==> src/rtl/reg_pipe_chain_if.sv <==
// reg_pipe_chain_if: control, data and status bundle of the tapped delay line
interface reg_pipe_chain_if #(
   parameter int WIDTH = 18,
   parameter int DEPTH = 4
);
   localparam int TAP_W = $clog2(DEPTH + 1);
   logic             ce_i;
   logic             flush_i;
   logic [WIDTH-1:0] din_i;
   logic             din_vld_i;
   logic [TAP_W-1:0] tap_i;
   logic [WIDTH-1:0] dout_o;
   logic             dout_vld_o;
   logic [TAP_W-1:0] count_o;
   logic             empty_o;
   logic             full_o;
   modport master (
      output ce_i, flush_i, din_i, din_vld_i, tap_i,
      input  dout_o, dout_vld_o, count_o, empty_o, full_o
   );
   modport slave (
      input  ce_i, flush_i, din_i, din_vld_i, tap_i,
      output dout_o, dout_vld_o, count_o, empty_o, full_o
   );
endinterface

==> src/rtl/reg_pipe_chain.sv <==
// reg_pipe_chain: DEPTH-stage delay line with runtime latency tap, valid tracking and flush
module reg_pipe_chain #(
   parameter int               WIDTH       = 18,
   parameter int               DEPTH       = 4,
   parameter logic [WIDTH-1:0] RESET_VALUE = '0,
   parameter bit               CLR_DATA    = 1'b1
) (
   input logic             clk,
   input logic             rst_n,
   reg_pipe_chain_if.slave bus
);
   localparam int               TAP_W   = $clog2(DEPTH + 1);
   localparam logic [TAP_W-1:0] DEPTH_T = TAP_W'(DEPTH);
   logic [WIDTH-1:0] data_q  [1:DEPTH];
   logic [WIDTH-1:0] data_d  [1:DEPTH];
   logic [WIDTH-1:0] stage_c [0:DEPTH];
   logic [DEPTH:1]   vld_q, vld_d;
   logic [DEPTH:0]   vld_c;
   logic [TAP_W-1:0] count_q, count_d, tap_c;
   // next state: flush beats advance, advance shifts every stage, otherwise hold
   always_comb begin
      data_d  = data_q;
      vld_d   = vld_q;
      count_d = count_q;
      if (bus.flush_i) begin
         vld_d   = '0;
         count_d = '0;
         if (CLR_DATA) data_d = '{default: RESET_VALUE};
      end else if (bus.ce_i) begin
         data_d[1] = bus.din_i;
         vld_d[1]  = bus.din_vld_i;
         for (int k = 2; k <= DEPTH; k++) begin
            data_d[k] = data_q[k-1];
            vld_d[k]  = vld_q[k-1];
         end
         count_d = count_q + TAP_W'(bus.din_vld_i) - TAP_W'(vld_q[DEPTH]);
      end
   end
   // stage registers and occupancy counter, cleared asynchronously
   always_ff @(posedge clk or negedge rst_n) begin
      if (!rst_n) begin
         data_q  <= '{default: RESET_VALUE};
         vld_q   <= '0;
         count_q <= '0;
      end else begin
         data_q  <= data_d;
         vld_q   <= vld_d;
         count_q <= count_d;
      end
   end
   // tap mux: index 0 is the live input, taps beyond the last stage clamp to it
   always_comb begin
      stage_c[0] = bus.din_i;
      for (int k = 1; k <= DEPTH; k++) stage_c[k] = data_q[k];
      vld_c = {vld_q, bus.din_vld_i};
      tap_c = (bus.tap_i > DEPTH_T) ? DEPTH_T : bus.tap_i;
   end
   assign bus.dout_o     = stage_c[tap_c];
   assign bus.dout_vld_o = vld_c[tap_c];
   assign bus.count_o    = count_q;
   assign bus.empty_o    = count_q == '0;
   assign bus.full_o     = count_q == DEPTH_T;
   a_count_matches_valids: assert property (@(posedge clk) disable iff (!rst_n)
      count_q == TAP_W'($countones(vld_q)));
endmodule

==> src/flat_wrapper.sv <==
// flat-port wrapper written by rule: the top's interface ports become plain ports
module reg_pipe_chain_flat 
#(
   parameter int               WIDTH       = 18,
   parameter int               DEPTH       = 4,
   parameter logic [WIDTH-1:0] RESET_VALUE = '0,
   parameter bit               CLR_DATA    = 1'b1
)
  (clk, rst_n, bus_ce_i, bus_flush_i, bus_din_i, bus_din_vld_i, bus_tap_i, bus_dout_o, bus_dout_vld_o, bus_count_o, bus_empty_o, bus_full_o);
  reg_pipe_chain_if #(.WIDTH(WIDTH), .DEPTH(DEPTH)) bus_i ();
  input logic clk;
  input logic rst_n;
  input wire logic [$bits(bus_i.ce_i)-1:0] bus_ce_i;
  input wire logic [$bits(bus_i.flush_i)-1:0] bus_flush_i;
  input wire logic [$bits(bus_i.din_i)-1:0] bus_din_i;
  input wire logic [$bits(bus_i.din_vld_i)-1:0] bus_din_vld_i;
  input wire logic [$bits(bus_i.tap_i)-1:0] bus_tap_i;
  output wire logic [$bits(bus_i.dout_o)-1:0] bus_dout_o;
  output wire logic [$bits(bus_i.dout_vld_o)-1:0] bus_dout_vld_o;
  output wire logic [$bits(bus_i.count_o)-1:0] bus_count_o;
  output wire logic [$bits(bus_i.empty_o)-1:0] bus_empty_o;
  output wire logic [$bits(bus_i.full_o)-1:0] bus_full_o;
  assign bus_i.ce_i = bus_ce_i;
  assign bus_i.flush_i = bus_flush_i;
  assign bus_i.din_i = bus_din_i;
  assign bus_i.din_vld_i = bus_din_vld_i;
  assign bus_i.tap_i = bus_tap_i;
  assign bus_dout_o = bus_i.dout_o;
  assign bus_dout_vld_o = bus_i.dout_vld_o;
  assign bus_count_o = bus_i.count_o;
  assign bus_empty_o = bus_i.empty_o;
  assign bus_full_o = bus_i.full_o;
  reg_pipe_chain #(.WIDTH(WIDTH), .DEPTH(DEPTH), .RESET_VALUE(RESET_VALUE), .CLR_DATA(CLR_DATA)) u_core (.clk(clk), .rst_n(rst_n), .bus(bus_i));
endmodule
==> config.mk <==
export PLATFORM = ihp-sg13g2
export DESIGN_NAME = reg_pipe_chain_flat
export DESIGN_NICKNAME = d
export VERILOG_FILES = /design/src/rtl/reg_pipe_chain_if.sv /design/src/rtl/reg_pipe_chain.sv /design/src/flat_wrapper.sv
export SDC_FILE = /design/constraint.sdc
export NUM_CORES = 1
export LEC_CHECK = 0
export BUFFER_PORTS_ARGS = -buffer_cell sg13g2_buf_2
export CAP_MARGIN = 25
export CORE_MARGIN = 35
export CORE_UTILIZATION = 30
export CTS_CLUSTER_SIZE = 4
export DETAILED_ROUTE_END_ITERATION = 8
export SYNTH_ARGS = -nofsm -noshare
export SYNTH_HDL_FRONTEND = slang
export SYNTH_SLANG_ARGS = --single-unit
==> constraint.sdc <==
create_clock -name clk -period 1.2 [get_ports clk]
set_input_delay 0.24 -clock clk [delete_from_list [all_inputs] [get_ports clk]]
set_output_delay 0.24 -clock clk [all_outputs]
set_load 0.01 [all_outputs]
# After elaboration in Yosys (flattened, before gate mapping)
# Index checks and enable logic that the tools add are counted.
[op_classes]
bitwise_logic = 1
mux = 12
n_eq_ne = 1
n_addsub = 2
reduce_logical = 2
order_cmp = 3
[ops]
columns = ["cell", "n"]
rows = [
  ["two-way mux 72 bit", 2],
  ["binary-select mux 18 bit (select 3 bit)", 1],
  ["two-way mux 18 bit", 2],
  ["two-way mux 3 bit", 3],
  ["two-way mux 4 bit", 2],
  ["greater-or-equal comparator 4 bit, second input constant", 1],
  ["< comparator 3 x 4 -> 1 bit, second input constant", 1],
  ["NOT 3 -> 4 bit", 1],
  ["adder 3 x 1 -> 3 bit", 1],
  ["binary-select mux 1 bit (select 3 bit)", 1],
  ["equality test 3 bit, second input constant", 1],
  ["> comparator 3 bit, second input constant", 1],
  ["zero test 3 bit", 1],
  ["subtractor 3 x 1 -> 3 bit", 1],
  ["nonzero test 2 bit", 1],
  ["two-way mux 1 bit", 1],
]
[totals]
inputBits = 26
regBits = 79
out_inout_bits = 24

# Depth between registers and ports, before layout
# Gate-level depths: netlist of the first run.
[logic_depth]
ltp_word = 6
depth_mapped = 6

# Least setup slack after synthesis of the first run
# No wires, ideal clock.
[synth_timing]
path_kind = "input to output"
start = "in bus_tap_i[0]"
end = "out bus_dout_o[12]"
arrival_time_ns = 0.809
path_slack_ns = 0.151
cell_stages = 4
n_path_buf = 0
required_ns = 0.960
cell_sequence = "nor2b_2 > mux2_1 > mux2_1 > mux2_1"
[synth_between]
elab_chain_cells = 6
[synth_rtl]
columns = ["item", "line", "source"]
rows = [
  ["from (decl)", "flat_wrapper.sv:17", "input wire logic [$bits(bus_i.tap_i)-1:0] bus_tap_i;"],
  ["> comparator 3 bit", "reg_pipe_chain.sv:56", "tap_c = (bus.tap_i > DEPTH_T) ? DEPTH_T : bus.tap_i;"],
  ["two-way mux 3 bit *", "reg_pipe_chain.sv:56", ""],
  ["NOT 3 -> 4 bit (not written as such) *", "reg_pipe_chain.sv:58", "assign bus.dout_o = stage_c[tap_c];"],
  ["binary-select mux 18 bit (select 3 bit) *", "reg_pipe_chain.sv:58", ""],
  ["two-way mux 18 bit (not written as such) * (2 in series)", "reg_pipe_chain.sv:58", ""],
  ["to (decl)", "flat_wrapper.sv:18", "output wire logic [$bits(bus_i.dout_o)-1:0] bus_dout_o;"],
]
# Every way passes the cells marked *; elsewhere a longest branch is shown, timed or not. The select of a mux whose other input is x is not followed.

# Final worst setup path of the first run
# Ends and elaborated chain as after synthesis.

==> run summary, run 1 <==
Of all nets on the critical path, the largest fanout is 5. The capture endpoint of the worst hold path is u_core.data_q[68]. The area growth from synthesis to layout is 22.8%. On the final layout, the worst clock skew is 0.00583 ns. The run gives 416 as the post-synthesis instance total.

STA classifies the critical path startpoint as a primary input. Across all layers, the routed design uses 3306 vias. The worst path in the final design needs a cycle of 1.24 ns, including I/O delays and setup.

The tools report the startpoint of the worst hold path as bus_din_i[14]. TritonCTS buffer count: 17. For the worst setup path, the data required time is 0.96 ns. Grouping stages by cell kind, the critical path spends the most delay in multiplexers. The endpoint identified for the worst register-to-register timing path is u_core.bus.count_o[2]. The number of hold violations in the final report came out at 0. The startpoint identified for the worst register-to-register timing path is u_core.bus.count_o[0]. The die is 227 microns tall. The critical path is of the in -> out type.

For the number of synthesis warnings, the log shows 1. The logs give 3397 for the number of global-route vias before repair and 0 for the DRC violation count after routing. The worst hold path passes through 3 cells. The via density per instance works out to 6.29. The run finished, with violations left. By area, the combinational part of the netlist is dominated by simple AND/OR/NAND/NOR gates.

TritonCTS built the clock tree. The congestion estimate from routability-driven global placement came to 0.485. The pre-antenna-repair detailed-routing pass consisted of 4 iterations. The total count of max-transition violations in the final report is 0. The setup slack on the worst flop-to-flop path is 0.35 ns, and the post-synthesis cell area is 7390 sq um. Final worst-path cycle share: 1.04. Maximum number of buffers from clock root to sink: 2. The tools report the standby leakage power as 966 nW. CTS built an H-tree with a depth of 4.

The largest single stage delay on the critical path is 0.21 ns. After legalization and detailed placement, the total HPWL measured 11.5 mm. The final setup violation count was 4; the xor-xnor portion of the synthesized cell area was 0.00393. The transition time at the pin with the least slew margin works out to 0.235 ns. The run gives 5.64 mV as the worst IR drop on VDD. The library cell used most frequently in the layout, excluding fill and tap cells, is sg13g2_nand2_1. At the later pin of the worst-skew pair, clock insertion delay measures 0.30 ns. The first routing iteration left 131 violations. The cell row count is 40.

Per-cell routed wire length: 28.3 microns. The critical path data arrival time is 1.00 ns, and the number of antenna diodes is 0. The critical path contains buffers and inverters numbering 2 combined. For this block, the routed nets add up to 14.9 mm of wire. In this run, placement finished with an instance count of 504. Mux cell area share after synthesis: 0.146. The worst relative slew slack was 0.906. The worst setup path is captured at an output pin. When the netlist entered floorplanning its net count stood at 442. Once layout is complete, the cells apart from fillers number 526.

After clock tree synthesis, the clock-pin slew on the worst setup and hold paths is 0.03 ns. The tool flagged a number of max-cap violations equal to 0. Class of the most critical hold timing path: in -> reg. For the total negative slack for setup checks, the log shows -0.131 ns. Buffers placed on the I/O ports in this run total 49. Setup repair after global routing could not meet its margin everywhere. The final layout contains 553 nets. The cell chosen for the clock root is sg13g2_buf_8. Fraction of layout instances using a drive strength above 1: 0.194.

The tools report the post-route worst setup slack as -0.0447 ns. The top cell types in the final layout, fill and taps aside, are 156 x sg13g2_nand2_1, 77 x sg13g2_a21oi_1, 68 x sg13g2_dfrbpq_1. The tools report the max-fanout violation count as 1.

The number of different library cells in the post-synthesis netlist is 23. The sequential cell area in the final layout came out at 3890 sq um. The depth of the most critical reg-to-reg path came out at 4.

For this run the aggregate overflow at the end of global routing stands at 0. The CTS sink count was 79. The logs give 3150 sq um for the multi-input gate area in the final layout and -0.0595 ns for the pre-CTS setup slack. The checks that failed: fanout limit, setup timing.

The compound-gate portion of the synthesized area works out to 0.101. The run gives 0.524 as the share of the yosys chip area belonging to registers. The tools report the layout filler cell count as 1477. The starting density of the core was 0.312.

The die covers 51500 sq um. Static timing analysis puts the maximum clock frequency at 803 MHz. The simple-gate portion of the synthesized area came out at 0.176. Across all hold checks on the routed design, the worst slack comes to 0.121 ns.

The first global-routing pass estimated 23.2 mm of wire. Walking the worst path, the cells encountered are buf_16 > nor2b_2 > mux2_1 > mux2_1 > mux2_1 > buf_2. The x dimension of the die was 227 microns. The mean post-synth cell area was 17.8 sq um. In this design, the critical path's most frequently occurring cell is sg13g2_mux2_1. The design received a total of 0 well taps at floorplan. For the initial antenna violation count, the log shows 0. The slowest stage of the critical path is the sg13g2_mux2_1 cell.

In this run the remaining antenna-violating nets after routing total 0. The all-layer global routing usage is 0.0393, and the power density over the cells is 771 nW/um^2. The top-level port count was 50; the number of synthesized register bits was 79. Entering global routing, the biggest net connects 17 pins.

For the area of the core, the log shows 23700 sq um.
[synthesized netlist by cell type]
cell,instances,area (sq um)
sg13g2_a21oi_1,77,699
sg13g2_and2_1,1,9.07
sg13g2_and3_1,1,12.7
sg13g2_buf_1,16,116
sg13g2_buf_2,10,90.7
sg13g2_buf_4,2,29.0
sg13g2_buf_8,5,118
sg13g2_dfrbpq_1,79,3870
sg13g2_inv_1,1,5.44
sg13g2_inv_4,1,10.9
sg13g2_mux2_1,30,544
sg13g2_mux4_1,14,533
sg13g2_nand2_1,156,1130
sg13g2_nand2b_1,2,18.1
sg13g2_nand3_1,2,18.1
sg13g2_nand3b_1,1,12.7
sg13g2_nand4_1,1,10.9
sg13g2_nor2_1,5,36.3
sg13g2_nor2b_1,2,18.1
sg13g2_nor2b_2,1,12.7
sg13g2_nor3_1,2,18.1
sg13g2_o21ai_1,5,45.4
sg13g2_xnor2_1,2,29.0
[worst min-delay path, delay by kind of cell]
family	cells	cell delay, ns
AO/OA/AOI/OAI	1	0.05
buffers and inverters	1	0.06
AND/OR/NAND/NOR	1	0.03
[state kept, by name, indices dropped and copies added (netlist names)]
name and cells:
u_core.bus.count_o 3, u_core.vld_q 4, u_core.data_q 72
[worst max-delay path by stage]
stage / start / depth (start not counted) / slack [ns] / end
after CTS: bus_tap_i[0] / 6 / -0.05 / bus_dout_o[12]
after global placement: bus_tap_i[0] / 6 / -0.02 / bus_dout_o[13]
final: bus_tap_i[0] / 6 / -0.04 / bus_dout_o[12]
after floorplan: bus_tap_i[0] / 4 / 0.15 / bus_dout_o[12]
after global routing: bus_tap_i[0] / 6 / -0.10 / bus_dout_o[12]
after detailed placement: bus_tap_i[0] / 6 / -0.06 / bus_dout_o[12]
[cell families after synthesis]
family,count (synthesis)
DFF,79
buffers and inverters,35
muxes,44
and+or+nand+nor,174
AOI/OAI and AO/OA,82
xor gates and xnor gates,2
[power breakdown]
group,switching [mW],internal (mW)
registers,0.0332,3.65
clock network,0.835,2.00
logic,0.239,0.237
[stage by stage]
stage                     area [sq um]  power [mW]  utilization
final                             9070        6.99        0.383
after global routing              9070        7.20        0.383
after CTS                         8980        7.02        0.380
after detailed placement          8180        4.18        0.346
after global placement            8180        4.17        0.346
after floorplan                   7390        3.97            -
[timing repair]
item                       4_1_cts  5_1_grt
hold buffers                     0        0
setup endpoints to repair        8       13
cloned                           0        0
setup buffers                    0        4
gates resized for setup          3       16
pin swaps                        1        0
[per-layer routing]
metal | part of all wire | vias to the layer above | routed length (microns) | track usage
Metal2 | 0.58 | 1553 | 8650 | 0.106
Metal4 | 0.021 | 0 | 309 | 0
Metal5 | 0 | - | 0 | 0
Metal3 | 0.40 | 51 | 5950 | 0.0564
Metal1 | - | 1702 | - | -
[final cells by class]
cell class / count / area share
Clock inverter: 1 / 0.000600
Clock buffer: 17 / 0.0826
Sequential cell: 79 / 0.429
Timing Repair Buffer: 125 / 0.139
Inverter: 2 / 0.00180
Multi-Input combinational cell: 302 / 0.347
No activity file was read; power rests on OpenSTA's default activity.
==> inputs of run 2 (changes only) <==
--- a/config.mk
+++ b/config.mk
@@ -6,11 +6,12 @@
 export NUM_CORES = 1
 export LEC_CHECK = 0
 export BUFFER_PORTS_ARGS = -buffer_cell sg13g2_buf_2
-export CAP_MARGIN = 25
+export CAP_MARGIN = 10
 export CORE_MARGIN = 35
 export CORE_UTILIZATION = 30
 export CTS_CLUSTER_SIZE = 4
 export DETAILED_ROUTE_END_ITERATION = 8
+export REMOVE_ABC_BUFFERS = 1
 export SYNTH_ARGS = -nofsm -noshare
 export SYNTH_HDL_FRONTEND = slang
 export SYNTH_SLANG_ARGS = --single-unit
==> run summary, run 2 (same netlist as run 1, synthesis figures left out) <==
The run finished, with violations left. Violations in the final reports: fanout limit, setup timing (unchanged). The maximum number of buffers from clock root to sink was 2 (unchanged); the number of port buffers was 49 (unchanged). The depth of the most critical reg-to-reg path was 4 (unchanged); the clock-pin slew of the registers on the worst-case setup and hold paths was 0.03 ns (about the same). The run gives 1.11 mW (about the same) as the switching power summed over all nets.

The setup slack on the worst flop-to-flop path was 0.35 ns (about the same). The run gives 3245 (was 3306) as the overall via count from detail_route. The shortest clock period the worst path allows after layout was 1.23 ns (was 1.24 ns); the total count of max-transition violations in the final report was 0 (unchanged). The number of hold violations in the final report is 0 (unchanged).

The fraction of layout instances using a drive strength above 1 is 0.174 (was 0.194), and the worst IR drop on VDD is 11.7 mV (was 5.64 mV). The run gives 971 nW (was 966 nW) as the standby leakage power. Max-cap check violation count: 0 (unchanged). The TritonCTS buffer count is 17 (unchanged).

Area of the die: 51500 sq um (unchanged). Sort of element at the end of the critical path: an output pin (unchanged). The remaining antenna violation count after routing came out at 0 (unchanged). Most frequent standard cell in the layout excluding fill and tap cells: sg13g2_nand2_1 (unchanged). The final net count was 549 (was 553); the top-level port count was 50 (unchanged). First-pass GRT wire length: 22.9 mm (was 23.2 mm). Clock network latency to the later pin of the worst-skew pair: 0.29 ns (was 0.30 ns).

The global-route congestion overflow total came out at 0 (unchanged). The startpoint of the worst hold path is bus_din_i[0] (was bus_din_i[14]). The tools report the area of the core as 23700 sq um (unchanged). The flip-flop count of the largest register, all copies and words added is 72 (unchanged), and the max-fanout violation count is 1 (unchanged).

The proportion of total power due to net switching is 0.159 (was 0.158), and the CTS sink count is 79 (unchanged). Pin count of the biggest net entering global routing: 17 (unchanged). The data required time at the worst endpoint is 0.96 ns (about the same). The launch instance of the worst register-to-register path was u_core.bus.count_o[0] (unchanged). The pre-CTS setup slack came out at -0.112 ns (was -0.0595 ns). For the cell row count, the log shows 40 (unchanged). The tools report the reg-to-reg endpoint as u_core.bus.count_o[2] (unchanged). The tools report the post-detailed-routing wire length as 14.9 mm (about the same).

The class of the most critical hold timing path is in -> reg (unchanged). For the number of global-route vias before repair, the log shows 3307 (was 3397). The critical path data arrival time was 0.99 ns (was 1.00 ns); the placer's final routability congestion estimate was 0.498 (was 0.485). The x dimension of the die is 227 microns (unchanged).

TritonCTS built the clock tree. The sequential share of power is 0.527 (about the same), and the post-route worst setup slack is -0.0274 ns (was -0.0447 ns). The start point of the critical path was bus_tap_i[0] (unchanged).

Starting density of the core: 0.312 (unchanged). The run gives 0 (unchanged) as the initial antenna violation count. The power density over the cells works out to 774 nW/um^2 (was 771 nW/um^2). The all-layer global routing usage was 0.0389 (was 0.0393).

The overall die height is 227 microns (unchanged). Leading cell types in the layout, fill and taps excluded: 156 x sg13g2_nand2_1, 79 x sg13g2_dfrbpq_1, 77 x sg13g2_a21oi_1 (was 156 x sg13g2_nand2_1, 77 x sg13g2_a21oi_1, 68 x sg13g2_dfrbpq_1). The final setup violation count was 3 (was 4); the via density per instance was 6.22 (was 6.29). The worst relative slew slack was 0.909 (was 0.906); the combinational group share of total power was 0.068 (about the same).

Top achievable clock speed: 815 MHz (was 803 MHz). Cell chosen for the clock root: sg13g2_buf_8 (unchanged). The largest register by flop count was u_core.data_q (unchanged). Number of antenna diodes: 0 (unchanged). The maximum fanout along the worst path was 5 (unchanged); the final worst-path cycle share was 1.02 (was 1.04). The tools report the startpoint type of the worst setup path as a primary input (unchanged). The run gives 122 (was 131) as the number of design-rule violations left by the first detailed-router iteration.

The internal power of the cells is 5.88 mW (about the same). The number of well-tap cells placed was 0 (unchanged); the maximum clock skew at final layout was 0.00270 ns (was 0.00583 ns). Setup repair after global routing could not meet its margin everywhere.

The termination of the worst setup path is bus_dout_o[12] (unchanged). The run gives 4 (unchanged) as the H-tree depth reported by CTS. The transition time at the pin with the least slew margin is 0.229 ns (was 0.235 ns). The total power is 6.99 mW (about the same), and the per-cell routed wire length is 28.5 microns (was 28.3 microns). The logs give 0 (unchanged) for the DRC violation count after routing and 4 (unchanged) for the iteration count of the initial detailed-routing pass. The power share of the clock group was 0.405 (about the same); the layout-stage area growth over the synthesis result was 22.2% (was 22.8%).

Path type of the worst setup path: in -> out (unchanged). Detailed-placement wirelength estimate: 11.8 mm (was 11.5 mm).
[run 2: cell types whose count changed in the layout (fill, tap and decap cells not counted)]
| cell | change |
|---|---|
| sg13g2_buf_1 | -4 |
| sg13g2_buf_8 | -1 |
| sg13g2_buf_2 | +3 |
| sg13g2_dfrbpq_1 | +11 |
| sg13g2_buf_4 | -3 |
| sg13g2_buf_16 | +1 |
| sg13g2_dfrbpq_2 | -11 |
[run 2: area by class of cell]
type,instances,area (sq um)
multi-input combinational,302,3150
fill,1478,14600
timing repair buffer,121,1240
clock inverter,1,5.44
inverter,2,16.3
sequential,79,3870
clock buffer,17,749
[run 2: how the worst min path moves through the flow]
stage | depth (start not counted) | slack, ns | endpoint
6_report | 3 | 0.13 | u_core.data_q[54]
5_1_grt | 3 | 0.11 | u_core.data_q[68]
4_1_cts | 3 | 0.11 | u_core.data_q[68]
3_5_place_dp | 2 | 0.29 | u_core.data_q[8]
3_3_place_gp | 2 | 0.29 | u_core.data_q[11]
2_1_floorplan | 2 | 0.27 | u_core.data_q[0]
[run 2: per-layer routing]
| metal | vias up | GRT usage | wire (microns) |
|---|---|---|---|
| Metal1 | 1695 | - | - |
| Metal2 | 1507 | 0.0927 | 7980 |
| Metal3 | 43 | 0.0656 | 6740 |
| Metal4 | 0 | 0 | 137 |
| Metal5 | - | 0 | 0 |
[run 2: what timing repair did]
action                     CTS  global route
gates resized for setup      5             3
hold buffers                 0             0
setup buffers                0             0
setup endpoints to repair   19            16
[run 2: worst max-delay path, stage by stage]
cell and delay (ns):
sg13g2_buf_16 0.05, sg13g2_nor2b_2 0.17, sg13g2_mux2_1 0.20, sg13g2_mux2_1 0.12, sg13g2_mux2_1 0.12, sg13g2_buf_2 0.09
[run 2: power groups by stage]
stage               clock network [mW]  registers [mW]  logic, mW
floorplan                            0            3.70      0.175
global route                      2.96            3.69      0.522
CTS                               2.87            3.68      0.480
finish                            2.83            3.68      0.477
detailed placement                   0            3.71      0.470
global placement                     0            3.71      0.461
[run 2: per-stage QoR]
stage / util / instance area, sq um / TNS, ns / hold WS (ns) / instances
2_1_floorplan: - / 7040 / 0 / 0.271 / 383
3_3_place_gp: 0.346 / 8200 / -1.03 / 0.287 / 504
3_5_place_dp: 0.346 / 8200 / -1.07 / 0.290 / 504
4_1_cts: 0.381 / 9000 / -0.125 / 0.113 / 522
5_1_grt: 0.382 / 9030 / -0.287 / 0.114 / 522
6_report: 0.382 / 9030 / -0.0754 / 0.133 / 522
==> inputs of run 3 (changes only) <==
==> constraint.sdc (replaced) <==
create_clock -name clk -period 1.19 [get_ports clk]
set_input_delay 0.238 -clock clk [delete_from_list [all_inputs] [get_ports clk]]
set_output_delay 0.238 -clock clk [all_outputs]
set_load 0.01 [all_outputs]
==> run summary, run 3 (same netlist as run 1, synthesis figures left out) <==
The tools report the final setup violation count as 3 (unchanged). Most frequent standard cell in the layout excluding fill and tap cells: sg13g2_nand2_1 (unchanged). The x dimension of the die was 227 microns (unchanged).

The final worst-path cycle share was 1.04; the final net count was 551 (was 549). The number of antenna diodes was 0 (unchanged); the number of design-rule violations left by the first detailed-router iteration was 161 (was 122). The maximum fanout along the worst path works out to 5 (unchanged). The tools report the launch instance of the worst register-to-register path as u_core.bus.count_o[0] (unchanged). The TritonCTS buffer count was 17 (unchanged).

TritonCTS built the clock tree. The combinational group share of total power is 0.069 (was 0.068). The via density per instance was 6.27 (was 6.22). The run gives 0 (unchanged) as the DRC violation count after routing. The number of hold violations in the final report is 0 (unchanged).

The layout-stage area growth over the synthesis result came out at 22.6% (was 22.2%). The clock-pin slew of the registers on the worst-case setup and hold paths is 0.03 ns (about the same). The run gives 0.497 (was 0.498) as the placer's final routability congestion estimate. Depth of the most critical reg-to-reg path: 4 (unchanged).

The sequential share of power was 0.525 (was 0.527); the detailed-placement wirelength estimate was 11.8 mm (about the same). For the max-fanout violation count, the log shows 1 (unchanged). The run gives 0 (unchanged) as the number of well-tap cells placed. The tools report the capture endpoint of the worst hold path as u_core.data_q[61] (was u_core.data_q[54]). The power density over the cells works out to 781 nW/um^2 (was 774 nW/um^2). The tools report the cell chosen for the clock root as sg13g2_buf_8 (unchanged). The worst hold slack came out at 0.128 ns (was 0.133 ns). The cell count of the worst hold path works out to 3 (unchanged).

The largest register by flop count was u_core.data_q (unchanged). The smallest clock period supported by the final layout is computed as 1.24 ns. The logs give 5.93 mW (was 5.88 mW) for the internal power of the cells and 50 (unchanged) for the top-level port count.

Sort of element at the end of the critical path: an output pin (unchanged). The starting density of the core was 0.312 (unchanged). The proportion of total power due to net switching is 0.161 (was 0.159). Violations in the final reports: fanout limit, setup timing (unchanged). The logs give 23.9 mm (was 22.9 mm) for the first-pass GRT wire length and 1.00 ns (was 0.99 ns) for the critical path data arrival time. The run gives 808 MHz as the top achievable clock speed. The tools report the pin count of the biggest net entering global routing as 17 (unchanged).

Setup repair after global routing could not meet its margin everywhere. The per-cell routed wire length was 29.0 microns (was 28.5 microns). The logs give -0.119 ns (was -0.0754 ns) for the total negative slack for setup checks and 0 (unchanged) for the initial antenna violation count. The switching power summed over all nets was 1.14 mW (was 1.11 mW); the iteration count of the initial detailed-routing pass was 4 (unchanged).

H-tree depth reported by CTS: 4 (unchanged). The cell row count is 40 (unchanged), and the transition time at the pin with the least slew margin is 0.233 ns (was 0.229 ns). The maximum number of buffers from clock root to sink is 2 (unchanged), and the post-route worst setup slack is -0.0476 ns (was -0.0274 ns). The tools report the data required time at the worst endpoint as 0.95 ns (was 0.96 ns). Path type of the worst setup path: in -> out (unchanged). The run gives 3288 (was 3245) as the overall via count from detail_route.

The clock network latency to the later pin of the worst-skew pair is 0.29 ns (about the same), and the worst relative slew slack is 0.907 (was 0.909). The run finished, with violations left. The tools report the layout filler cell count as 1470 (was 1478). The post-detailed-routing wire length was 15.2 mm (was 14.9 mm).

The number of global-route vias before repair is 3482 (was 3307), and the overall die height is 227 microns (unchanged). All-layer global routing usage: 0.0402 (was 0.0389). The tools report the reg-to-reg endpoint as u_core.bus.count_o[2] (unchanged). The tools report the area of the die as 51500 sq um (unchanged). For the worst IR drop on VDD, the log shows 13.5 mV (was 11.7 mV). The startpoint of the worst hold path is bus_din_i[7] (was bus_din_i[0]). The placed standard-cell area is 8210 sq um (was 8200 sq um), and the number of port buffers is 49 (unchanged).

Startpoint type of the worst setup path: a primary input (unchanged). The area of the core is 23700 sq um (unchanged), and the maximum clock skew at final layout is 0.00484 ns (was 0.00270 ns). The CTS sink count is 79 (unchanged).

The flip-flop count of the largest register, all copies and words added is 72 (unchanged). The run gives 0.36 ns (was 0.35 ns) as the setup slack on the worst flop-to-flop path. Remaining antenna violation count after routing: 0 (unchanged). The tools report the standby leakage power as 971 nW (about the same).

The max-cap check violation count came out at 0 (unchanged). The fraction of layout instances using a drive strength above 1 was 0.187 (was 0.174). The class of the most critical hold timing path was in -> reg (unchanged).

The post-layout instance area was 9060 sq um (was 9030 sq um). The run gives 0.406 (was 0.405) as the power share of the clock group. Leading cell types in the layout, fill and taps excluded: 156 x sg13g2_nand2_1, 77 x sg13g2_a21oi_1, 74 x sg13g2_dfrbpq_1 (was 156 x sg13g2_nand2_1, 79 x sg13g2_dfrbpq_1, 77 x sg13g2_a21oi_1). For the total count of max-transition violations in the final report, the log shows 0 (unchanged).

The run gives 0 (unchanged) as the global-route congestion overflow total.
## run 3: power groups by stage
stage | sequential (mW) | combinational (mW) | clock (mW)
final | 3.71 | 0.486 | 2.87
after global routing | 3.72 | 0.533 | 3.02
after CTS | 3.71 | 0.490 | 2.91
after detailed placement | 3.74 | 0.478 | 0
after global placement | 3.74 | 0.467 | 0
after floorplan | 3.73 | 0.176 | 0
## run 3: how the worst max path moves through the flow
stage / from / endpoint / depth (start not counted) / slack [ns]
6_report: bus_tap_i[0] / bus_dout_o[16] / 6 / -0.05
5_1_grt: bus_tap_i[0] / bus_dout_o[16] / 6 / -0.1
4_1_cts: bus_tap_i[0] / bus_dout_o[16] / 6 / -0.06
3_5_place_dp: bus_tap_i[0] / bus_dout_o[16] / 6 / -0.12
3_3_place_gp: bus_tap_i[0] / bus_dout_o[12] / 6 / -0.11
2_1_floorplan: bus_tap_i[0] / bus_dout_o[12] / 4 / 0.14
## run 3: repair_timing
action | in CTS | in global routing
gates resized for setup | 7 | 6
hold buffers | 0 | 0
endpoints found under the setup margin | 19 | 8
setup buffers | 0 | 1
## run 3: routing by layer
layer	up-vias	routed length, microns	track usage
Metal5	-	0	0
Metal4	0	207	0.00125
Metal3	34	6940	0.0663
Metal2	1551	8060	0.0962
Metal1	1703	-	-
## run 3: worst max-delay path: stages
cell and delay (ns):
sg13g2_buf_16 0.05, sg13g2_nor2b_2 0.18, sg13g2_mux2_1 0.20, sg13g2_mux2_1 0.12, sg13g2_mux2_1 0.12, sg13g2_buf_2 0.09
## run 3: through the flow
step	util	setup WS [ns]	cells	power, mW
global placement	0.347	-0.108	504	4.21
finish	0.383	-0.0476	524	7.08
floorplan	-	0.145	383	3.91
detailed placement	0.347	-0.124	505	4.22
global route	0.383	-0.0966	524	7.28
CTS	0.382	-0.0580	523	7.11
## run 3: final cells by class
type / count / area [sq um] / area share
clock buffers: 17 / 749 / 0.0827
clock inverters: 1 / 5.44 / 0.000601
inverters: 2 / 16.3 / 0.00180
multi-input cells: 302 / 3150 / 0.348
flip-flops and latches: 79 / 3880 / 0.428
repair buffers: 123 / 1260 / 0.139
